<file path="src/rtl/bit_packer_pkg.sv">
// Shared types and sizing helpers for the bit-stream packer.
package bit_packer_pkg;

    typedef enum logic {
        FILL  = 1'b0,
        FLUSH = 1'b1
    } state_t;

    // Widest word the pad-mask helper can describe; OUT_W must stay below it.
    localparam int MASK_W = 64;

    // Accumulator width: a full word minus one bit can wait while a field lands.
    function automatic int acc_width(input int out_w, input int in_w);
        return out_w + in_w - 1;
    endfunction

    // Bits needed for a count that ranges 0..acc_w.
    function automatic int cnt_width(input int acc_w);
        return $clog2(acc_w + 1);
    endfunction

    // Ones in the positions below out_w-cnt; these are the pad positions of
    // a word that holds only cnt real bits. The caller keeps the low out_w bits.
    function automatic logic [MASK_W-1:0] mask(input int out_w, input int cnt);
        return (MASK_W'(1) << (out_w - cnt)) - MASK_W'(1);
    endfunction

endpackage

</file>
<file path="src/rtl/bit_packer.sv">
// Handshaked packer: IN_W-bit fields in MSB-first, OUT_W-bit words out.
// The last word of a frame has its unused LSBs filled with PAD_BIT.
module bit_packer
    import bit_packer_pkg::*;
#(
    parameter int   IN_W    = 5,
    parameter int   OUT_W   = 8,
    parameter logic PAD_BIT = 1'b1
) (
    input  logic             clk,
    input  logic             rst_n,
    input  logic             in_valid,
    output logic             in_ready,
    input  logic [IN_W-1:0]  in_data,
    input  logic             in_last,
    output logic             out_valid,
    input  logic             out_ready,
    output logic [OUT_W-1:0] out_data,
    output logic             out_last
);

    localparam int ACC_W = acc_width(OUT_W, IN_W);
    localparam int CNT_W = cnt_width(ACC_W);

    localparam logic [CNT_W-1:0] OUT_C   = CNT_W'(OUT_W);
    localparam logic [CNT_W-1:0] IN_C    = CNT_W'(IN_W);
    localparam logic [CNT_W-1:0] ALIGN_C = CNT_W'(OUT_W - 1);

    state_t             state, state_d;
    logic [ACC_W-1:0]   acc;
    logic [CNT_W-1:0]   cnt;

    logic               accept, slot_free, do_extract, do_pad, frame_done;
    logic [OUT_W-1:0]   top_bits, pad_mask, pad_word;
    logic [ACC_W-1:0]   ins;

    // Fields are only taken while less than one word is buffered, so an
    // accept can never collide with an extract and acc never overflows.
    assign in_ready   = rst_n && (state == FILL) && (cnt < OUT_C);
    assign accept     = in_valid && in_ready;
    assign slot_free  = !out_valid || out_ready;
    assign do_extract = slot_free && (cnt >= OUT_C);
    assign do_pad     = slot_free && (state == FLUSH) && (cnt != '0) && (cnt < OUT_C);
    assign frame_done = (do_extract && (cnt == OUT_C)) || do_pad;

    assign top_bits = acc[ACC_W-1 -: OUT_W];
    assign pad_mask = OUT_W'(mask(OUT_W, int'(cnt)));
    assign pad_word = (top_bits & ~pad_mask) | (PAD_BIT ? pad_mask : '0);

    // New field lands directly under the cnt bits already held. The shift is
    // only meaningful while cnt < OUT_W, which is exactly when accept can fire.
    assign ins = ACC_W'(in_data) << (ALIGN_C - cnt);

    // Next-state: a last field starts the flush; the frame's final word ends it.
    always_comb begin
        state_d = state;
        if (state == FILL && accept && in_last)
            state_d = FLUSH;
        else if (state == FLUSH && frame_done)
            state_d = FILL;
    end

    // State register.
    always_ff @(posedge clk) begin
        if (!rst_n) state <= FILL;
        else        state <= state_d;
    end

    // Accumulator and bit count: append on accept, drain on extract or pad.
    always_ff @(posedge clk) begin
        if (!rst_n) begin
            acc <= '0;
            cnt <= '0;
        end else if (accept) begin
            acc <= acc | ins;
            cnt <= cnt + IN_C;
        end else if (do_extract) begin
            acc <= acc << OUT_W;
            cnt <= cnt - OUT_C;
        end else if (do_pad) begin
            acc <= '0;
            cnt <= '0;
        end
    end

    // Output slice: loads only when empty or being taken, so a stalled word holds.
    always_ff @(posedge clk) begin
        if (!rst_n) begin
            out_valid <= 1'b0;
            out_data  <= '0;
            out_last  <= 1'b0;
        end else if (do_extract) begin
            out_valid <= 1'b1;
            out_data  <= top_bits;
            out_last  <= (state == FLUSH) && (cnt == OUT_C);
        end else if (do_pad) begin
            out_valid <= 1'b1;
            out_data  <= pad_word;
            out_last  <= 1'b1;
        end else if (out_ready) begin
            out_valid <= 1'b0;
        end
    end

endmodule

</file>
<file path="config.mk">
export PLATFORM = asap7
export DESIGN_NAME = bit_packer
export DESIGN_NICKNAME = d
export VERILOG_FILES = /design/src/rtl/bit_packer_pkg.sv /design/src/rtl/bit_packer.sv
export SDC_FILE = /design/constraint.sdc
export NUM_CORES = 1
export LEC_CHECK = 0
export BUFFER_PORTS_ARGS = -buffer_cell BUFx2_ASAP7_75t_R
export CORE_AREA = 0.8 0.8 7.7 7.9
export CORNER = TC
export DETAILED_ROUTE_END_ITERATION = 12
export DIE_AREA = 0 0 8.5 8.7
export PLACE_DENSITY = 0.71
export SLEW_MARGIN = 5
export SYNTH_ARGS = -nofsm -noshare
export SYNTH_HDL_FRONTEND = slang
export SYNTH_SLANG_ARGS = --single-unit
</file>
<file path="constraint.sdc">
# times in ps, capacitances in fF
create_clock -name clk -period 679 [get_ports clk]
set_input_delay 101.85 -clock clk [delete_from_list [all_inputs] [get_ports clk]]
set_output_delay 101.85 -clock clk [all_outputs]
set_load 1 [all_outputs]
</file>
<file path="asap7_excerpts/config.mk">
# Excerpt of asap7/config.mk
# The design's config.mk overrides what is set with ?=.
export DONT_USE_CELLS          = *x1p*_ASAP7* *xp*_ASAP7*
export DONT_USE_CELLS          += SDF* ICG*
export MIN_ROUTING_LAYER       ?= M2
export MIN_CLK_ROUTING_LAYER   ?= M4
export MAX_ROUTING_LAYER       ?= M7
</file>
<file path="asap7_excerpts/tech.lef">
# Excerpt of asap7/lef/asap7_tech_1x_201209.lef
LAYER M2
  TYPE ROUTING ;
  DIRECTION HORIZONTAL ;
  WIDTH 0.018 ;
  PITCH 0.045 0.036 ;
END M2
LAYER M3
  TYPE ROUTING ;
  DIRECTION VERTICAL ;
  PITCH 0.036 ;
  WIDTH 0.018 ;
END M3
LAYER M4
  TYPE ROUTING ;
  DIRECTION HORIZONTAL ;
  PITCH 0.048 ;
  WIDTH 0.024 ;
END M4
LAYER M5
  TYPE ROUTING ;
  DIRECTION VERTICAL ;
  PITCH 0.048 ;
  WIDTH 0.024 ;
END M5
LAYER M6
  TYPE ROUTING ;
  DIRECTION HORIZONTAL ;
  PITCH 0.064 ;
  WIDTH 0.032 ;
END M6
LAYER M7
  TYPE ROUTING ;
  DIRECTION VERTICAL ;
  PITCH 0.064 ;
  WIDTH 0.032 ;
  TYPE ROUTING ;
  DIRECTION VERTICAL ;
END M7
# Excerpt of asap7/lef/asap7sc7p5t_28_R_1x_220121a.lef
SITE asap7sc7p5t
  CLASS CORE ;
  SIZE 0.054 BY 0.270 ;
END asap7sc7p5t
</file>
<file path="asap7_excerpts/setRC.tcl">
# Excerpt of asap7/setRC.tcl
# kohm/um and fF/um, for estimates until the routed wires are extracted.
set_layer_rc -layer M2 -resistance 4.62311E-02 -capacitance 1.84542E-01
set_layer_rc -layer M3 -resistance 3.63251E-02 -capacitance 1.53955E-01
set_layer_rc -layer M4 -resistance 2.03083E-02 -capacitance 1.89434E-01
set_layer_rc -layer M5 -resistance 1.93005E-02 -capacitance 1.71593E-01
set_layer_rc -layer M6 -resistance 1.18619E-02 -capacitance 1.76146E-01
set_layer_rc -layer M7 -resistance 1.25311E-02 -capacitance 1.47030E-01
set_wire_rc -signal -resistance 3.23151E-02 -capacitance 1.73323E-01
set_wire_rc -clock -resistance 5.13971E-02 -capacitance 1.44549E-01
</file>
<file path="asap7_excerpts/cells.lib">
/* Excerpt of the cell library that the flow read, with its values unchanged. Cells: for some kinds
   of gate, the type with the most instances after synthesis of the first run. It also covers part
   of the worst setup path after synthesis of the first run. Delay tables are given for some arcs of
   that path, cut to the rows and columns near its slews and loads. Where several tables fit an
   arc's edges, the slowest sets its delay; tables that set no delay on this path are left out. The
   other tables are samples, cut to their first index points. Units and nominal conditions, the same
   in each file, are given once. Other cells, attributes and tables are omitted. */
/* asap7/lib/NLDM/asap7sc7p5t_AO_RVT_TT_nldm_211120.lib.gz */
library (asap7sc7p5t_AO_RVT_TT_nldm_211120) {
  delay_model : table_lookup;
  capacitive_load_unit (1,ff);
  leakage_power_unit : "1pW";
  time_unit : "1ps";
  voltage_unit : "1V";
  input_threshold_pct_fall : 50;
  input_threshold_pct_rise : 50;
  nom_temperature : 25;
  nom_voltage : 0.7;
  output_threshold_pct_fall : 50;
  output_threshold_pct_rise : 50;
  slew_lower_threshold_pct_fall : 10;
  slew_lower_threshold_pct_rise : 10;
  slew_upper_threshold_pct_fall : 90;
  slew_upper_threshold_pct_rise : 90;
  operating_conditions (PVT_0P7V_25C) {
    process : 1;
    temperature : 25;
    voltage : 0.7;
  }
  lu_table_template (delay_template_7x7_x1) {
    variable_1 : input_net_transition;
    variable_2 : total_output_net_capacitance;
  }
  cell (AO21x1_ASAP7_75t_R) {
    area : 0.08748;
    leakage_power () {
      value : 121.333;
    }
    pin (Y) {
      direction : output;
      function : "(A1 * A2) + (B)";
    }
    pin (A1) {
      direction : input;
      capacitance : 0.556025;
      rise_capacitance : 0.556025;
      fall_capacitance : 0.547479;
    }
    pin (A2) {
      direction : input;
      capacitance : 0.57002;
      rise_capacitance : 0.57002;
      fall_capacitance : 0.56961;
    }
    pin (B) {
      direction : input;
      capacitance : 0.570737;
      rise_capacitance : 0.56451;
      fall_capacitance : 0.570737;
    }
  }
  cell (AOI221x1_ASAP7_75t_R) {
    area : 0.20412;
    pin (Y) {
      direction : output;
      function : "(!A1 * !B1 * !C) + (!A1 * !B2 * !C) + (!A2 * !B1 * !C) + (!A2 * !B2 * !C)";
      timing () {
        related_pin : "C";
        timing_sense : negative_unate;
        timing_type : combinational;
        when : "(A1 * !A2 * B1 * !B2)";
        cell_fall (delay_template_7x7_x1) {
          index_1 ("20, 40");
          index_2 ("1.44, 2.88, 5.76");
          values ( \
            "18.9365, 26.2954, 40.6007", \
            "25.0892, 33.3513, 47.5374" \
          );
        }
      }
    }
    pin (A1) {
      direction : input;
      capacitance : 0.882277;
      rise_capacitance : 0.86557;
      fall_capacitance : 0.882277;
    }
    pin (A2) {
      direction : input;
      capacitance : 0.835462;
      rise_capacitance : 0.826787;
      fall_capacitance : 0.835462;
    }
    pin (B1) {
      direction : input;
      capacitance : 0.88196;
      rise_capacitance : 0.869518;
      fall_capacitance : 0.88196;
    }
    pin (B2) {
      direction : input;
      capacitance : 0.841105;
      rise_capacitance : 0.8349;
      fall_capacitance : 0.841105;
    }
    pin (C) {
      direction : input;
      capacitance : 0.869254;
      rise_capacitance : 0.869254;
      fall_capacitance : 0.868518;
    }
  }
}
/* asap7/lib/NLDM/asap7sc7p5t_INVBUF_RVT_TT_nldm_220122.lib.gz */
library (asap7sc7p5t_INVBUF_RVT_TT_nldm_211120) {
  lu_table_template (delay_template_7x7_x1) {
    variable_1 : input_net_transition;
    variable_2 : total_output_net_capacitance;
  }
  cell (BUFx6f_ASAP7_75t_R) {
    area : 0.1458;
    pin (Y) {
      direction : output;
      function : "A";
      timing () {
        related_pin : "A";
        timing_sense : positive_unate;
        timing_type : combinational;
        cell_fall (delay_template_7x7_x1) {
          index_1 ("20, 40, 80");
          index_2 ("5.76, 11.52");
          values ( \
            "23.4789, 27.2467", \
            "29.6023, 33.501", \
            "38.1133, 42.1747" \
          );
        }
      }
    }
    pin (A) {
      direction : input;
      capacitance : 1.20287;
      rise_capacitance : 1.20169;
      fall_capacitance : 1.20287;
    }
  }
  cell (INVx1_ASAP7_75t_R) {
    area : 0.04374;
    leakage_power () {
      value : 51.1588;
    }
    pin (Y) {
      direction : output;
      function : "!A";
    }
    pin (A) {
      direction : input;
      capacitance : 0.619928;
      rise_capacitance : 0.619928;
      fall_capacitance : 0.619647;
    }
  }
}
/* asap7/lib/NLDM/asap7sc7p5t_OA_RVT_TT_nldm_211120.lib.gz */
library (asap7sc7p5t_OA_RVT_TT_nldm_211120) {
  lu_table_template (delay_template_7x7_x1) {
    variable_1 : input_net_transition;
    variable_2 : total_output_net_capacitance;
  }
  cell (OA21x2_ASAP7_75t_R) {
    area : 0.10206;
    leakage_power () {
      value : 177.822;
    }
    pin (Y) {
      direction : output;
      function : "(A1 * B) + (A2 * B)";
    }
    pin (A1) {
      direction : input;
      capacitance : 0.554684;
      rise_capacitance : 0.547145;
      fall_capacitance : 0.554684;
    }
    pin (A2) {
      direction : input;
      capacitance : 0.584891;
      rise_capacitance : 0.583924;
      fall_capacitance : 0.584891;
    }
    pin (B) {
      direction : input;
      capacitance : 0.572654;
      rise_capacitance : 0.572654;
      fall_capacitance : 0.565111;
    }
  }
  cell (OA33x2_ASAP7_75t_R) {
    area : 0.1458;
    pin (Y) {
      direction : output;
      function : "(A1 * B1) + (A1 * B2) + (A1 * B3) + (A2 * B1) + (A2 * B2) + (A2 * B3) + (A3 * B1) + (A3 * B2) + (A3 * B3)";
      timing () {
        related_pin : "A3";
        timing_sense : positive_unate;
        timing_type : combinational;
        when : "(!A1 * !A2 * B1 * B2 * !B3)";
        cell_fall (delay_template_7x7_x1) {
          index_1 ("10, 20, 40");
          index_2 ("1.44, 2.88, 5.76");
          values ( \
            "40.7763, 45.2667, 52.3284", \
            "43.2852, 47.7707, 54.8272", \
            "49.46, 53.9348, 60.9721" \
          );
        }
      }
    }
    pin (A1) {
      direction : input;
      capacitance : 0.515753;
      rise_capacitance : 0.514662;
      fall_capacitance : 0.515753;
    }
    pin (A2) {
      direction : input;
      capacitance : 0.48583;
      rise_capacitance : 0.485662;
      fall_capacitance : 0.48583;
    }
    pin (A3) {
      direction : input;
      capacitance : 0.550441;
      rise_capacitance : 0.550441;
      fall_capacitance : 0.542325;
    }
    pin (B1) {
      direction : input;
      capacitance : 0.548862;
      rise_capacitance : 0.542204;
      fall_capacitance : 0.548862;
    }
    pin (B2) {
      direction : input;
      capacitance : 0.529477;
      rise_capacitance : 0.523127;
      fall_capacitance : 0.529477;
    }
    pin (B3) {
      direction : input;
      capacitance : 0.585068;
      rise_capacitance : 0.585068;
      fall_capacitance : 0.585057;
    }
  }
}
/* asap7/lib/NLDM/asap7sc7p5t_SEQ_RVT_TT_nldm_220123.lib */
library (asap7sc7p5t_SEQ_RVT_TT_nldm_220123) {
  power_lut_template (passive_power_template_7x1) {
    variable_1 : input_transition_time;
  }
  cell (DFFHQNx1_ASAP7_75t_R) {
    area : 0.2916;
    leakage_power () {
      value : 229.737;
    }
    pin (QN) {
      direction : output;
      function : "IQN";
    }
    pin (CLK) {
      direction : input;
      capacitance : 0.474736;
      rise_capacitance : 0.474467;
      fall_capacitance : 0.474736;
      internal_power () {
        when : "(!D * !QN)";
        fall_power (passive_power_template_7x1) {
          index_1 ("5, 10, 20");
          values ( \
            "0.573837, 0.570405, 0.564506" \
          );
        }
      }
    }
    pin (D) {
      direction : input;
      capacitance : 0.558822;
      rise_capacitance : 0.558822;
      fall_capacitance : 0.555706;
    }
    ff (IQN,IQNN) {
      clocked_on : "CLK";
      next_state : "!D";
    }
  }
}
/* asap7/lib/NLDM/asap7sc7p5t_SIMPLE_RVT_TT_nldm_211120.lib.gz */
library (asap7sc7p5t_SIMPLE_RVT_TT_nldm_211120) {
  lu_table_template (delay_template_7x7_x1) {
    variable_1 : input_net_transition;
    variable_2 : total_output_net_capacitance;
  }
  cell (AND2x2_ASAP7_75t_R) {
    area : 0.08748;
    leakage_power () {
      value : 149.786;
    }
    pin (Y) {
      direction : output;
      function : "(A * B)";
    }
    pin (A) {
      direction : input;
      capacitance : 0.483326;
      rise_capacitance : 0.483326;
      fall_capacitance : 0.470103;
    }
    pin (B) {
      direction : input;
      capacitance : 0.526322;
      rise_capacitance : 0.526025;
      fall_capacitance : 0.526322;
    }
  }
  cell (NAND2x2_ASAP7_75t_R) {
    area : 0.1458;
    pin (Y) {
      direction : output;
      function : "(!A) + (!B)";
      timing () {
        related_pin : "A";
        timing_sense : negative_unate;
        timing_type : combinational;
        cell_rise (delay_template_7x7_x1) {
          index_1 ("5, 10, 20, 40");
          index_2 ("1.44, 2.88");
          values ( \
            "10.308, 13.3441", \
            "12.0015, 14.9962", \
            "15.6461, 18.69", \
            "21.1904, 25.2834" \
          );
        }
      }
    }
    pin (A) {
      direction : input;
      capacitance : 1.92205;
      rise_capacitance : 1.92205;
      fall_capacitance : 1.84754;
    }
    pin (B) {
      direction : input;
      capacitance : 2.03952;
      rise_capacitance : 2.03814;
      fall_capacitance : 2.03952;
    }
  }
  cell (NOR2x2_ASAP7_75t_R) {
    area : 0.1458;
    pin (Y) {
      direction : output;
      function : "(!A * !B)";
      timing () {
        related_pin : "B";
        timing_sense : negative_unate;
        timing_type : combinational;
        cell_rise (delay_template_7x7_x1) {
          index_1 ("5, 10, 20");
          index_2 ("2.88, 5.76");
          values ( \
            "11.2507, 17.0118", \
            "12.8734, 18.6496", \
            "16.01, 21.7877" \
          );
        }
      }
    }
    pin (A) {
      direction : input;
      capacitance : 1.93079;
      rise_capacitance : 1.86264;
      fall_capacitance : 1.93079;
    }
    pin (B) {
      direction : input;
      capacitance : 2.05083;
      rise_capacitance : 2.05083;
      fall_capacitance : 2.04352;
    }
  }
}
</file>
## After elaboration in Yosys (flattened, before gate mapping)

Index checks and enable logic that the tools add are counted.

- Add/sub/neg operators: 5
- Magnitude comparators: 2
- Equal/unequal tests: 1
- Shifts and indexed selects: 2
- Muxes and demuxes: 15
- Bitwise logic cells: 5
- Reductions and logical operators: 20

Operators with widths:

| operator | count |
|---|---|
| $mux W12 | 3 |
| $shl A1 B32 Y8 const A | 1 |
| $mux W8 | 2 |
| $logic_and A1 B1 Y1 | 12 |
| $mux W4 | 3 |
| $or A12 B12 Y12 | 1 |
| $shl A5 B4 Y12 | 1 |
| $and A8 B8 Y8 | 1 |
| $not A8 Y8 | 1 |
| $or A8 B8 Y8 | 1 |
| $sub A8 B2 Y8 const B | 1 |
| $mux W1 | 7 |
| $reduce_bool A3 Y1 | 2 |
| $sub A4 B4 Y5 const A | 1 |
| $add A4 B3 Y4 const B | 1 |
| $eq A4 B4 Y1 const B | 1 |
| $ge A4 B4 Y1 const B | 1 |
| $lt A4 B4 Y1 const B | 1 |
| $reduce_bool A2 Y1 | 2 |
| $reduce_bool A4 Y1 | 1 |
| $sub A3 B4 Y4 const A | 1 |
| $sub A4 B4 Y4 const B | 1 |
| $logic_or A1 B1 Y1 | 2 |
| $logic_not A1 Y1 | 1 |
| $not A1 Y1 | 1 |

- Bits in registers: 27
- Input port bits: 10
- Output and inout port bits: 11

## Depth between registers and ports, before layout

Gate-level depths: netlist of the first run.

- Word-level depth: 9
- Depth in mapped cells: 7

## Worst setup path before layout of the first run

OpenSTA, ideal clock, no wires.

- Path kind: in2reg
- From: input port out_ready
- To: register acc[4]
- Library setup time: 20.3 ps
- Data arrival time: 240.5 ps
- Path slack: 418.2 ps
- Stages: 5
- Buffers on the path: 1
- Cell sequence: NOR2x2 AOI221x1 BUFx6f OA33x2 NAND2x2

- Word-level cells in the longest chain between the ends: 5
- Elaborated cells on any way between the ends: 8
- Classes of those cells: 2 x mux; 6 x reduce/logical

Ends and longest elaborated chain:

| item | line | text |
|---|---|---|
| start, declared | bit_packer.sv:17 | `input logic out_ready,` |
| $logic_or A1 B1 Y1 (*) | bit_packer.sv:41 | `assign slot_free = !out_valid \|\| out_ready;` |
| $logic_and A1 B1 Y1 (3 in series) | bit_packer.sv:43 | `assign do_pad = slot_free && (state == FLUSH) && (cnt != '0) && (cnt < OUT_C);` |
| $reduce_bool A3 Y1 (no source line) | n/a |  |
| end signal, assigned | bit_packer.sv:75 | `acc <= acc \| ins;` |
| end signal, assigned | bit_packer.sv:78 | `acc <= acc << OUT_W;` |
| end, declared | bit_packer.sv:30 | `logic [ACC_W-1:0] acc;` |

Mark *: on every way between the ends. The rest lies on a longest branch, timed or not.
A chain may end at the register's enable or synchronous reset.

## Worst setup path after layout of the first run

- From: register cnt[3]
- To: register out_data[5]

- Word-level cells in the longest chain between the ends: 8
- Elaborated cells on any way between the ends: 15
- Classes of those cells: 2 x add/sub; 2 x order compare; 1 x shift; 2 x mux; 3 x bitwise; 5 x reduce/logical

Ends and longest elaborated chain:

| item | line | text |
|---|---|---|
| start, declared | bit_packer.sv:31 | `logic [CNT_W-1:0] cnt;` |
| start signal, assigned | bit_packer.sv:76 | `cnt <= cnt + IN_C;` |
| start signal, assigned | bit_packer.sv:79 | `cnt <= cnt - OUT_C;` |
| $sub A4 B4 Y5 | bit_packer_pkg.sv:25 | `return (MASK_W'(1) << (out_w - cnt)) - MASK_W'(1);` |
| $shl A1 B32 Y8 | bit_packer_pkg.sv:25 |  |
| $sub A8 B2 Y8 | bit_packer_pkg.sv:25 |  |
| $not A8 Y8 | bit_packer.sv:48 | `assign pad_word = (top_bits & ~pad_mask) \| (PAD_BIT ? pad_mask : '0);` |
| $and A8 B8 Y8 | bit_packer.sv:48 |  |
| $or A8 B8 Y8 | bit_packer.sv:48 |  |
| $mux W8 | bit_packer.sv:96 | `end else if (do_pad) begin` |
| $mux W8 | bit_packer.sv:92 | `end else if (do_extract) begin` |
| end signal, assigned | bit_packer.sv:94 | `out_data <= top_bits;` |
| end signal, assigned | bit_packer.sv:98 | `out_data <= pad_word;` |
| end, declared | bit_packer.sv:18 | `output logic [OUT_W-1:0] out_data,` |

Parallel ways exist; a longest one is shown, timed or not. The select of a mux whose other input is x is not followed.

## Use of the excerpt's cells after synthesis of the first run

Cells by type:

| cell | count | total area (µm²) |
|---|---|---|
| DFFHQNx1 | 27 | 7.873 |
| INVx1 | 26 | 1.137 |
| AND2x2 | 14 | 1.225 |
| AO21x1 | 12 | 1.050 |
| OA21x2 | 11 | 1.123 |
| OA33x2 | 4 | 0.583 |
| BUFx6f | 3 | 0.437 |
| AOI221x1 | 2 | 0.408 |
| NAND2x2 | 2 | 0.292 |
| NOR2x2 | 1 | 0.146 |
| types not in the excerpt (19) | 82 | 8.777 |
| total | 184 | 23.051 |

## Slew, load and delay along the worst setup path after synthesis of the first run

OpenSTA, ideal clock, no wires.

- Path kind: in2reg
- Arrival at the input port: 101.8 ps

Arcs:

| cell | timing arc | transitions | input transition (ps) | fanout | output load (fF) | arc delay (ps) |
|---|---|---|---|---|---|---|
| NOR2x2 | B to Y | fall to rise | 0.0 | 10 | 5.60 | 15.1 |
| AOI221x1 | C to Y | rise to fall | 31.8 | 4 | 3.32 | 32.6 |
| BUFx6f | A to Y | fall to fall | 57.4 | 10 | 7.30 | 34.4 |
| OA33x2 | A3 to Y | fall to fall | 14.7 | 1 | 1.85 | 43.2 |
| NAND2x2 | A to Y | fall to rise | 18.9 | 1 | 0.56 | 13.4 |

- Data arrival time: 240.5 ps
- Required time: 658.7 ps
- Path slack: 418.2 ps

==> flow_summary_export.csv, run 1 <==
group,metric,value,unit
layout,layout-drive-gt1-share,37.76,%
logic_synthesis,yosysWarnings,1,
critical_path,slowest_delay,120,ps
job,max-cap-violations,0,
sta,tns,0,ps
cts,tritoncts,"built",
sta,rsz0062_at_grt,"no",
global_routing,grt_max_degree,24,
cts,postCtsHoldBufs,0,
logic_synthesis,ys_ff_latch,27,
route,wl_m4,34,µm
floorplanning,rows,26,
floorplanning,ios,21,
route,m2Wirelength,164,µm
layout,nets,207,
placement,io_buffers,20,
cts,cts_inserted_buffers,3,
sta,period_share,52.11,%
sta,fmax,2.826,GHz
critical_path,crit_chain,"AOI221x1, OA211x2, AOI211x1",
sta,setup_violations,0,
sta,hold_viol,0,
logic_synthesis,yosysSeqAreaShare,34.16,%
critical_path,worstPathRequired,715,ps
route,wl_per_cell,1.778,µm
sta,clock_skew,4.810,ps
global_routing,grt_pass1_vias,1589,
placement,gp_congestion,0.4897,
cts,cts.sinks,27,
power_and_ir_drop,p_leak,0.02191,µW
power_and_ir_drop,ir_worst_vdd,896.6,µV
floorplanning,core_area,48.14,µm²
global_routing,grt_overflow,0,
cts,cts_resized,0,
placement,dp_hpwl,337.6,µm
critical_path,critical_path.max_fanout,17,
logic_synthesis,synth_area_per_cell,0.1253,µm²
power_and_ir_drop,p_per_area,3816,mW/mm²
route,drc,0,
cts,cts.clk_slew.worst_paths,46,ps
layout,antenna_cells,0,
critical_path,crit_buf_inv,0,
route,ant_nets,0,
layout,area_growth,9.235,%
logic_synthesis,syn_area,23.05,µm²
logic_synthesis,synthCells,184,
layout,fill_cells,263,
critical_path,startpoint_type,"register",
critical_path,worstSetupEndpointType,"register",
route,drt_wl_total,441,µm
floorplanning,initial_core_util,47.88,%
worst_hold_path,hold_path_class,"register to register",
route,avgViaCountPerCell,6.863,
outcome,outcome,"completed",
logic_synthesis,synth_fp_nets,194,
cts,root_buffer,"BUFx2",
floorplanning,die_area,73.95,µm²
cts,clk_latency,52,ps
sta,tightest_slew,173.5,ps
sta,slew_headroom,45.79,%
global_routing,grt_pass1_wl,729,µm
route,drt-initial-drc-count,77,
cts,h-tree-depth,1,
placement,dpl_worst_slack,339.5,ps
cts,clockBufferDepth,2,
critical_path,crit_family,"compound AO/OA/AOI/OAI gates",
floorplanning,die_h,8.700,µm
sta,fin_hold_ws,58.59,ps
route,dr.pass1.iters,3,
logic_synthesis,yosysUniqueCellTypes,29,
sta,setup_ws,325.2,ps
sta,finalCriticalPeriod,353.8,ps
route,wl_m3,229,µm
critical_path,critPathSlowestCell,"AOI221x1",
critical_path,cp.arrival,390,ps
sta,final_max_slew_viol_count,0,
floorplanning,die_x,8.500,µm
route,dr_total_vias,1702,
critical_path,path_class,"register to register",
cts,postCtsSetupBuffers,0,
global_routing,grt.total_usage,7.719,%
flip-flops by register name, summed over array words and instances (netlist names):
name	flops
acc	12
cnt	4
out_data	8
out_last	1
out_valid	1
state	1
synth_stat cells:
| cell | number | area [µm²] |
|---|---|---|
| BUFx2 | 6 | 0.4374 |
| OR2x2 | 5 | 0.4374 |
| BUFx3 | 3 | 0.2624 |
| BUFx6f | 3 | 0.4374 |
| NAND2x2 | 2 | 0.2916 |
| NAND2x1 | 9 | 0.7873 |
| AND4x1 | 4 | 0.4082 |
| XNOR2x2 | 1 | 0.1604 |
| INVx1 | 26 | 1.137 |
| OAI22x1 | 4 | 0.5832 |
| NOR2x2 | 1 | 0.1458 |
| AND2x2 | 14 | 1.225 |
| NOR2x1 | 3 | 0.2624 |
| AND2x4 | 2 | 0.2916 |
| OR3x1 | 7 | 0.6124 |
| OA33x2 | 4 | 0.5832 |
| OA211x2 | 9 | 1.050 |
| AO33x2 | 1 | 0.1458 |
| AO32x1 | 5 | 0.5832 |
| OR4x1 | 1 | 0.1021 |
| DFFHQNx1 | 27 | 7.873 |
| OAI21x1 | 4 | 0.4666 |
| AO21x1 | 12 | 1.050 |
| AOI211x1 | 2 | 0.3499 |
| AOI221x1 | 2 | 0.4082 |
| AOI21x1 | 5 | 0.5832 |
| AO221x1 | 5 | 0.7290 |
| OA21x2 | 11 | 1.123 |
| AND3x1 | 6 | 0.5249 |
metal layers:
metal / vias to the layer above / GRT usage [%] / part of all wire (%)
M3: 87 / 16.24 / 52
M6: 0 / 0 / 0
M2: 924 / 16.72 / 37
M4: 13 / 2.159 / 7.7
M7: - / 0 / 0
M1: 678 / - / -
M5: 0 / 2.137 / 2.7
placed cells by master (no fill, tap or decap), types with 5 or more instances in the layout:
master / synthesis / routed
AND3x1: 6 / 6
AND2x2: 14 / 14
OR2x2: 5 / 5
OR3x1: 7 / 7
AO21x1: 12 / 12
AO32x1: 5 / 5
INVx1: 26 / 26
BUFx2: 6 / 24
AO221x1: 5 / 5
NAND2x1: 9 / 9
DFFHQNx1: 27 / 27
AOI21x1: 5 / 5
OA21x2: 11 / 11
OA211x2: 9 / 9
cell type report:
class	instances	area [µm²]	area share, %
tap	52	1.516	6.022
multi-input combinational	119	12.90	51.24
timing repair buffer	20	1.458	5.790
inverter	26	1.137	4.516
clock buffer	4	0.2916	1.158
sequential	27	7.873	31.27
through the flow:
stage,utilization (%),total power [µW],std cells,cell area (µm²)
after global placement,51.70,77.78,244,24.89
after floorplan,-,74.76,184,23.05
final,52.30,96.08,248,25.18
after detailed placement,51.70,78.08,244,24.89
after global routing,52.30,98.59,248,25.18
after CTS,52.30,95.93,248,25.18
power breakdown:
part	internal [µW]	switching [µW]	leakage (µW)	total [µW]
combinational	11.4	11.0	0.0157	22.4
clock	6.05	14.0	0.000273	20.1
sequential	50.4	3.23	0.00598	53.6
total	67.9	28.2	0.0219	96.1
path summary, 6_finish.rpt:
kind,slack [ps],endpoint,start,cells past startpoint
worst max register to register,325,out_data[5],cnt[3],3
worst max-delay path,325,out_data[5],cnt[3],3
worst min-delay path,59,out_data[5],out_data[5],1
worst min register to register,59,out_data[5],out_data[5],1
cell families after synthesis:
logic type	Yosys count	share of synthesized area, %
buffers and inverters	38	9.867
xor gates and xnor gates	1	0.6958
and+or+nand+nor	54	22.07
DFF	27	34.16
AOI/OAI and AO/OA	64	33.21
No activity file was read; power rests on OpenSTA's default activity.
==> inputs of run 2 (changes only) <==
- PLACE_DENSITY: 0.71 -> 0.73
- clock period: 679 -> 295 ps (I/O delays scaled with it)
==> run 2 against run 1 <==
  * Critical path depth is the same
  * Design area grew 3.1%
  * Sequential share of layout area shrank 0.95 points
  * Die area is the same
  * Register-to-register slack lost 290 ps
  * Power grew 130%
  * Non-clock buffer count grew 9
  * Sequential cell count is the same
  * Sequential power grew 120%
  * Critical path type is now register to output port
  * Largest cell class unchanged
  * Highest routed layer unchanged
==> flow_summary_export.csv, run 2 (synthesis results as in run 1) <==
group,metric,value,unit
outcome,outcome,"completed",
job,max-cap-violations,0,
placement,gp_congestion,0.4930,
floorplanning,die_area,73.95,µm²
critical_path,startpoint_type,"register",
sta,rsz0062_at_grt,"no",
sta,tightest_slew,118.4,ps
route,dr_total_vias,1755,
layout,final_cell_mix,"27 x DFFHQNx1, 26 x INVx1, 24 x BUFx2",
cts,cts_inserted_buffers,3,
sta,finalCriticalPeriod,272.9,ps
route,drc,0,
critical_path,worstSetupEndpointType,"output port",
critical_path,worstPathRequired,251,ps
route,avgViaCountPerCell,6.829,
floorplanning,rows,26,
route,wl_per_cell,1.704,µm
power_and_ir_drop,p_leak,0.02331,µW
placement,placed_cells,253,
layout,fill_cells,281,
layout,top_register,"acc",
cts,postCtsSetupBuffers,0,
route,wl_m4,39,µm
power_and_ir_drop,ir_worst_vdd,1654,µV
cts,postCtsHoldBufs,0,
route,ant_nets,0,
critical_path,slowest_delay,74,ps
critical_path,crit_chain,"BUFx3, AND3x1, BUFx2",
power_and_ir_drop,p_per_area,8603,mW/mm²
sta,fmax,3.664,GHz
critical_path,critical_path.max_fanout,10,
critical_path,critPathSlowestCell,"DFFHQNx1",
cts,cts.clk_slew.worst_paths,45,ps
route,drt-initial-drc-count,69,
route,wl_m3,211,µm
cts,h-tree-depth,1,
cts,root_buffer,"BUFx2",
sta,fin_hold_ws,15.23,ps
cts,tritoncts,"built",
sta,clock_skew,4.219,ps
sta,final_max_slew_viol_count,0,
sta,slew_headroom,63.00,%
floorplanning,core_area,48.14,µm²
cts,cts.sinks,27,
global_routing,grt_pass1_vias,1570,
cts,clockBufferDepth,2,
layout,antenna_cells,0,
layout,layoutNonFillerInstCount,257,
layout,layout-drive-gt1-share,40.49,%
route,drt_wl_total,438,µm
placement,io_buffers,20,
floorplanning,die_x,8.500,µm
layout,nets,216,
floorplanning,ios,21,
global_routing,grt_pass1_wl,723,µm
critical_path,path_class,"register to output port",
layout,largest_reg_flops,12,
sta,hold_viol,0,
critical_path,cp.arrival,229,ps
cts,clk_latency,51,ps
global_routing,grt.total_usage,7.728,%
placement,dp_hpwl,333.8,µm
floorplanning,initial_core_util,47.88,%
global_routing,grt_max_degree,16,
route,m2Wirelength,176,µm
global_routing,grt_overflow,0,
sta,tns,0,ps
layout,area_growth,12.65,%
layout,layout_commonest_cell,"DFFHQNx1",
floorplanning,die_h,8.700,µm
sta,setup_violations,0,
layout,largest_registers,"acc (12), out_data (8), cnt (4)",
sta,period_share,92.52,%
cts,cts_resized,0,
worst_hold_path,hold_path_class,"input port to register",
route,dr.pass1.iters,2,
run 2: report_power, final:
group          internal (µW)  leakage [µW]  switching, µW
clock                   13.9      0.000273           32.2
combinational           28.2        0.0171           29.2
sequential               116       0.00598           3.86
run 2: critical path: cells and delay by family, from the launching register on:
kind          cells  cell delay [ps]
buf+inv           2               62
flops             1               74
simple gates      1               41
run 2: final timing paths:
kind                             startpoint  depth (start not counted)  slack [ps]           to
worst min register to register  out_data[5]                          1          59  out_data[5]
worst max-delay path                 cnt[3]                          3          22     in_ready
worst max register to register       cnt[3]                          4          31  out_data[5]
worst min-delay path                  rst_n                          2          15     out_last
run 2: area by class of cell:
| class | instances | area (µm²) | share of cell area, % |
|---|---|---|---|
| well taps | 52 | 1.516 | 5.839 |
| flip-flops and latches | 27 | 7.873 | 30.32 |
| clock buffers | 4 | 0.2916 | 1.123 |
| repair buffers | 29 | 2.245 | 8.647 |
| multi-input cells | 119 | 12.90 | 49.69 |
| inverters | 26 | 1.137 | 4.380 |
run 2: metrics by stage:
| stage | util, % | area [µm²] | total power (µW) | setup slack, ps |
|---|---|---|---|---|
| 2_1_floorplan | - | 23.05 | 172.0 | 57.57 |
| 3_3_place_gp | 53.33 | 25.68 | 182.1 | 41.44 |
| 3_5_place_dp | 53.33 | 25.68 | 182.2 | 38.34 |
| 4_1_cts | 53.94 | 25.97 | 223.3 | 23.20 |
| 5_1_grt | 53.94 | 25.97 | 229.7 | 13.26 |
| 6_report | 53.94 | 25.97 | 223.4 | 22.08 |
run 2: routing by layer:
metal / part of all wire [%] / vias up / track usage (%)
M7: 0 / - / 0
M6: 0 / 0 / 0
M5: 2.3 / 0 / 2.369
M4: 8.9 / 13 / 1.459
M3: 48 / 110 / 15.08
M2: 40 / 936 / 18.60
M1: - / 696 / -
==> inputs of run 3 (changes only) <==
- REMOVE_ABC_BUFFERS: unset -> 1
==> run 3 against run 2 <==
  * Power increased by 5.6%
  * Highest routed layer unchanged
  * Setup slack got worse by 12 ps
  * Via count increased by 0.17%
  * Wire length decreased by 0.68%
  * Utilization increased by 0.27 points
  * Count of clock-buffer cells in the layout unchanged
  * Register-to-register slack got worse by 4 ps
  * Combinational power about the same
  * Design area increased by 0.51%
==> flow_summary_export.csv, run 3 (synthesis results as in run 1) <==
group,metric,value,unit
global_routing,grt.total_usage,7.731,%
global_routing,grt_max_degree,16,
sta,slew_headroom,65.83,%
critical_path,critPathSlowestCell,"DFFHQNx1",
route,dr.pass1.iters,4,
layout,antenna_cells,0,
critical_path,crit_buf_inv,2,
route,wl_m3,218,µm
sta,finalCriticalPeriod,285.4,ps
layout,layout_commonest_cell,"DFFHQNx1",
floorplanning,die_h,8.700,µm
layout,top_register,"acc",
cts,cts.clk_slew.worst_paths,47,ps
global_routing,grt_pass1_vias,1575,
cts,cts.sinks,27,
worst_hold_path,hold_path_class,"input port to register",
layout,nets,216,
sta,final_max_slew_viol_count,0,
route,drt_wl_total,435,µm
placement,post_dp_cell_area,25.68,µm²
critical_path,slowest_delay,82,ps
floorplanning,rows,26,
cts,cts_inserted_buffers,3,
route,drc,0,
power_and_ir_drop,p_leak,0.02354,µW
placement,gp_congestion,0.4980,
route,avgViaCountPerCell,6.840,
sta,fmax,3.504,GHz
critical_path,critical_path.max_fanout,12,
critical_path,startpoint_type,"register",
layout,layout-drive-gt1-share,40.49,%
placement,placed_cells,253,
critical_path,worstSetupEndpointType,"output port",
layout,final_cell_mix,"27 x DFFHQNx1, 26 x INVx1, 23 x BUFx2",
sta,clock_skew,4.801,ps
critical_path,path_class,"register to output port",
sta,period_share,96.75,%
critical_path,worstPathRequired,251,ps
floorplanning,die_x,8.500,µm
sta,hold_viol,0,
floorplanning,die_area,73.95,µm²
power_and_ir_drop,p_per_area,9035,mW/mm²
cts,cts_resized,0,
global_routing,grt_overflow,0,
floorplanning,initial_core_util,47.88,%
layout,ff_latch_area,7.873,µm²
critical_path,cp.arrival,241,ps
floorplanning,core_area,48.14,µm²
layout,layoutNonFillerInstCount,257,
cts,postCtsHoldBufs,0,
cts,tritoncts,"built",
floorplanning,ios,21,
sta,tightest_slew,109.3,ps
cts,postCtsSetupBuffers,0,
route,wl_per_cell,1.693,µm
outcome,outcome,"completed",
placement,dp_hpwl,337.1,µm
layout,largest_reg_flops,12,
route,wl_m4,40,µm
cts,clockBufferDepth,2,
route,m2Wirelength,165,µm
global_routing,grt_pass1_wl,725,µm
sta,rsz0062_at_grt,"no",
power_and_ir_drop,ir_worst_vdd,2291,µV
layout,fill_cells,263,
critical_path,crit_chain,"BUFx3, AND3x1, BUFx2",
cts,root_buffer,"BUFx2",
cts,h-tree-depth,1,
route,dr_total_vias,1758,
critical_path,crit_family,"flip-flops",
route,ant_nets,0,
layout,multi_input_comb_area,12.90,µm²
cts,clk_latency,53,ps
layout,area_growth,13.22,%
sta,setup_violations,0,
layout,final_area,26.10,µm²
route,drt-initial-drc-count,64,
layout,largest_registers,"acc (12), out_data (8), cnt (4)",
job,max-cap-violations,0,
sta,fin_hold_ws,15.17,ps
placement,io_buffers,20,
[run 3: cell types whose count changed in the layout (fill, tap and decap cells not counted)]
cell    change
BUFx10      +1
BUFx2       -1
[run 3: final timing paths]
kind | start | to | slack, ps | cells past startpoint
max reg2reg | cnt[3] | out_data[5] | 27 | 4
max | cnt[3] | in_ready | 10 | 3
min | in_valid | acc[9] | 15 | 2
min reg2reg | out_data[5] | out_data[5] | 60 | 1
[run 3: area by class of cell]
cell class              instances  share of cell area, %
well taps                      52                  5.810
clock buffers                   4                  1.620
multi-input cells             119                  49.44
inverters                      26                  4.358
repair buffers                 29                  8.603
flip-flops and latches         27                  30.17
[run 3: worst reg2reg max path, stage by stage, from the launching register on]
cell and delay (ps):
DFFHQNx1 82, AND2x4 32, AOI221x1 55, OA211x2 70, AOI211x1 16
[run 3: through the flow]
step                utilization (%)  worst slack, ps  setup TNS (ps)  total power [µW]
floorplan                         -           -11.55          -40.54             167.8
global placement              53.33            35.66               0             182.2
detailed placement            53.33            34.97               0             182.2
CTS                           54.21            10.91               0             235.1
global route                  54.21            3.658               0             241.4
finish                        54.21            9.585               0             235.8
[run 3: power by group]
part / switching [µW] / internal [µW] / leakage, µW
logic: 29.3 / 28.3 / 0.0171
registers: 3.92 / 116 / 0.00598
clock network: 33.5 / 24.8 / 0.000512
[run 3: per-layer routing]
layer,vias up,part of all wire (%),global-route usage [%]
M1,696,-,-
M2,930,38,18.32
M3,116,50,15.47
M4,16,9.2,1.575
M5,0,2.5,2.080
M6,0,0,0
M7,-,0,0
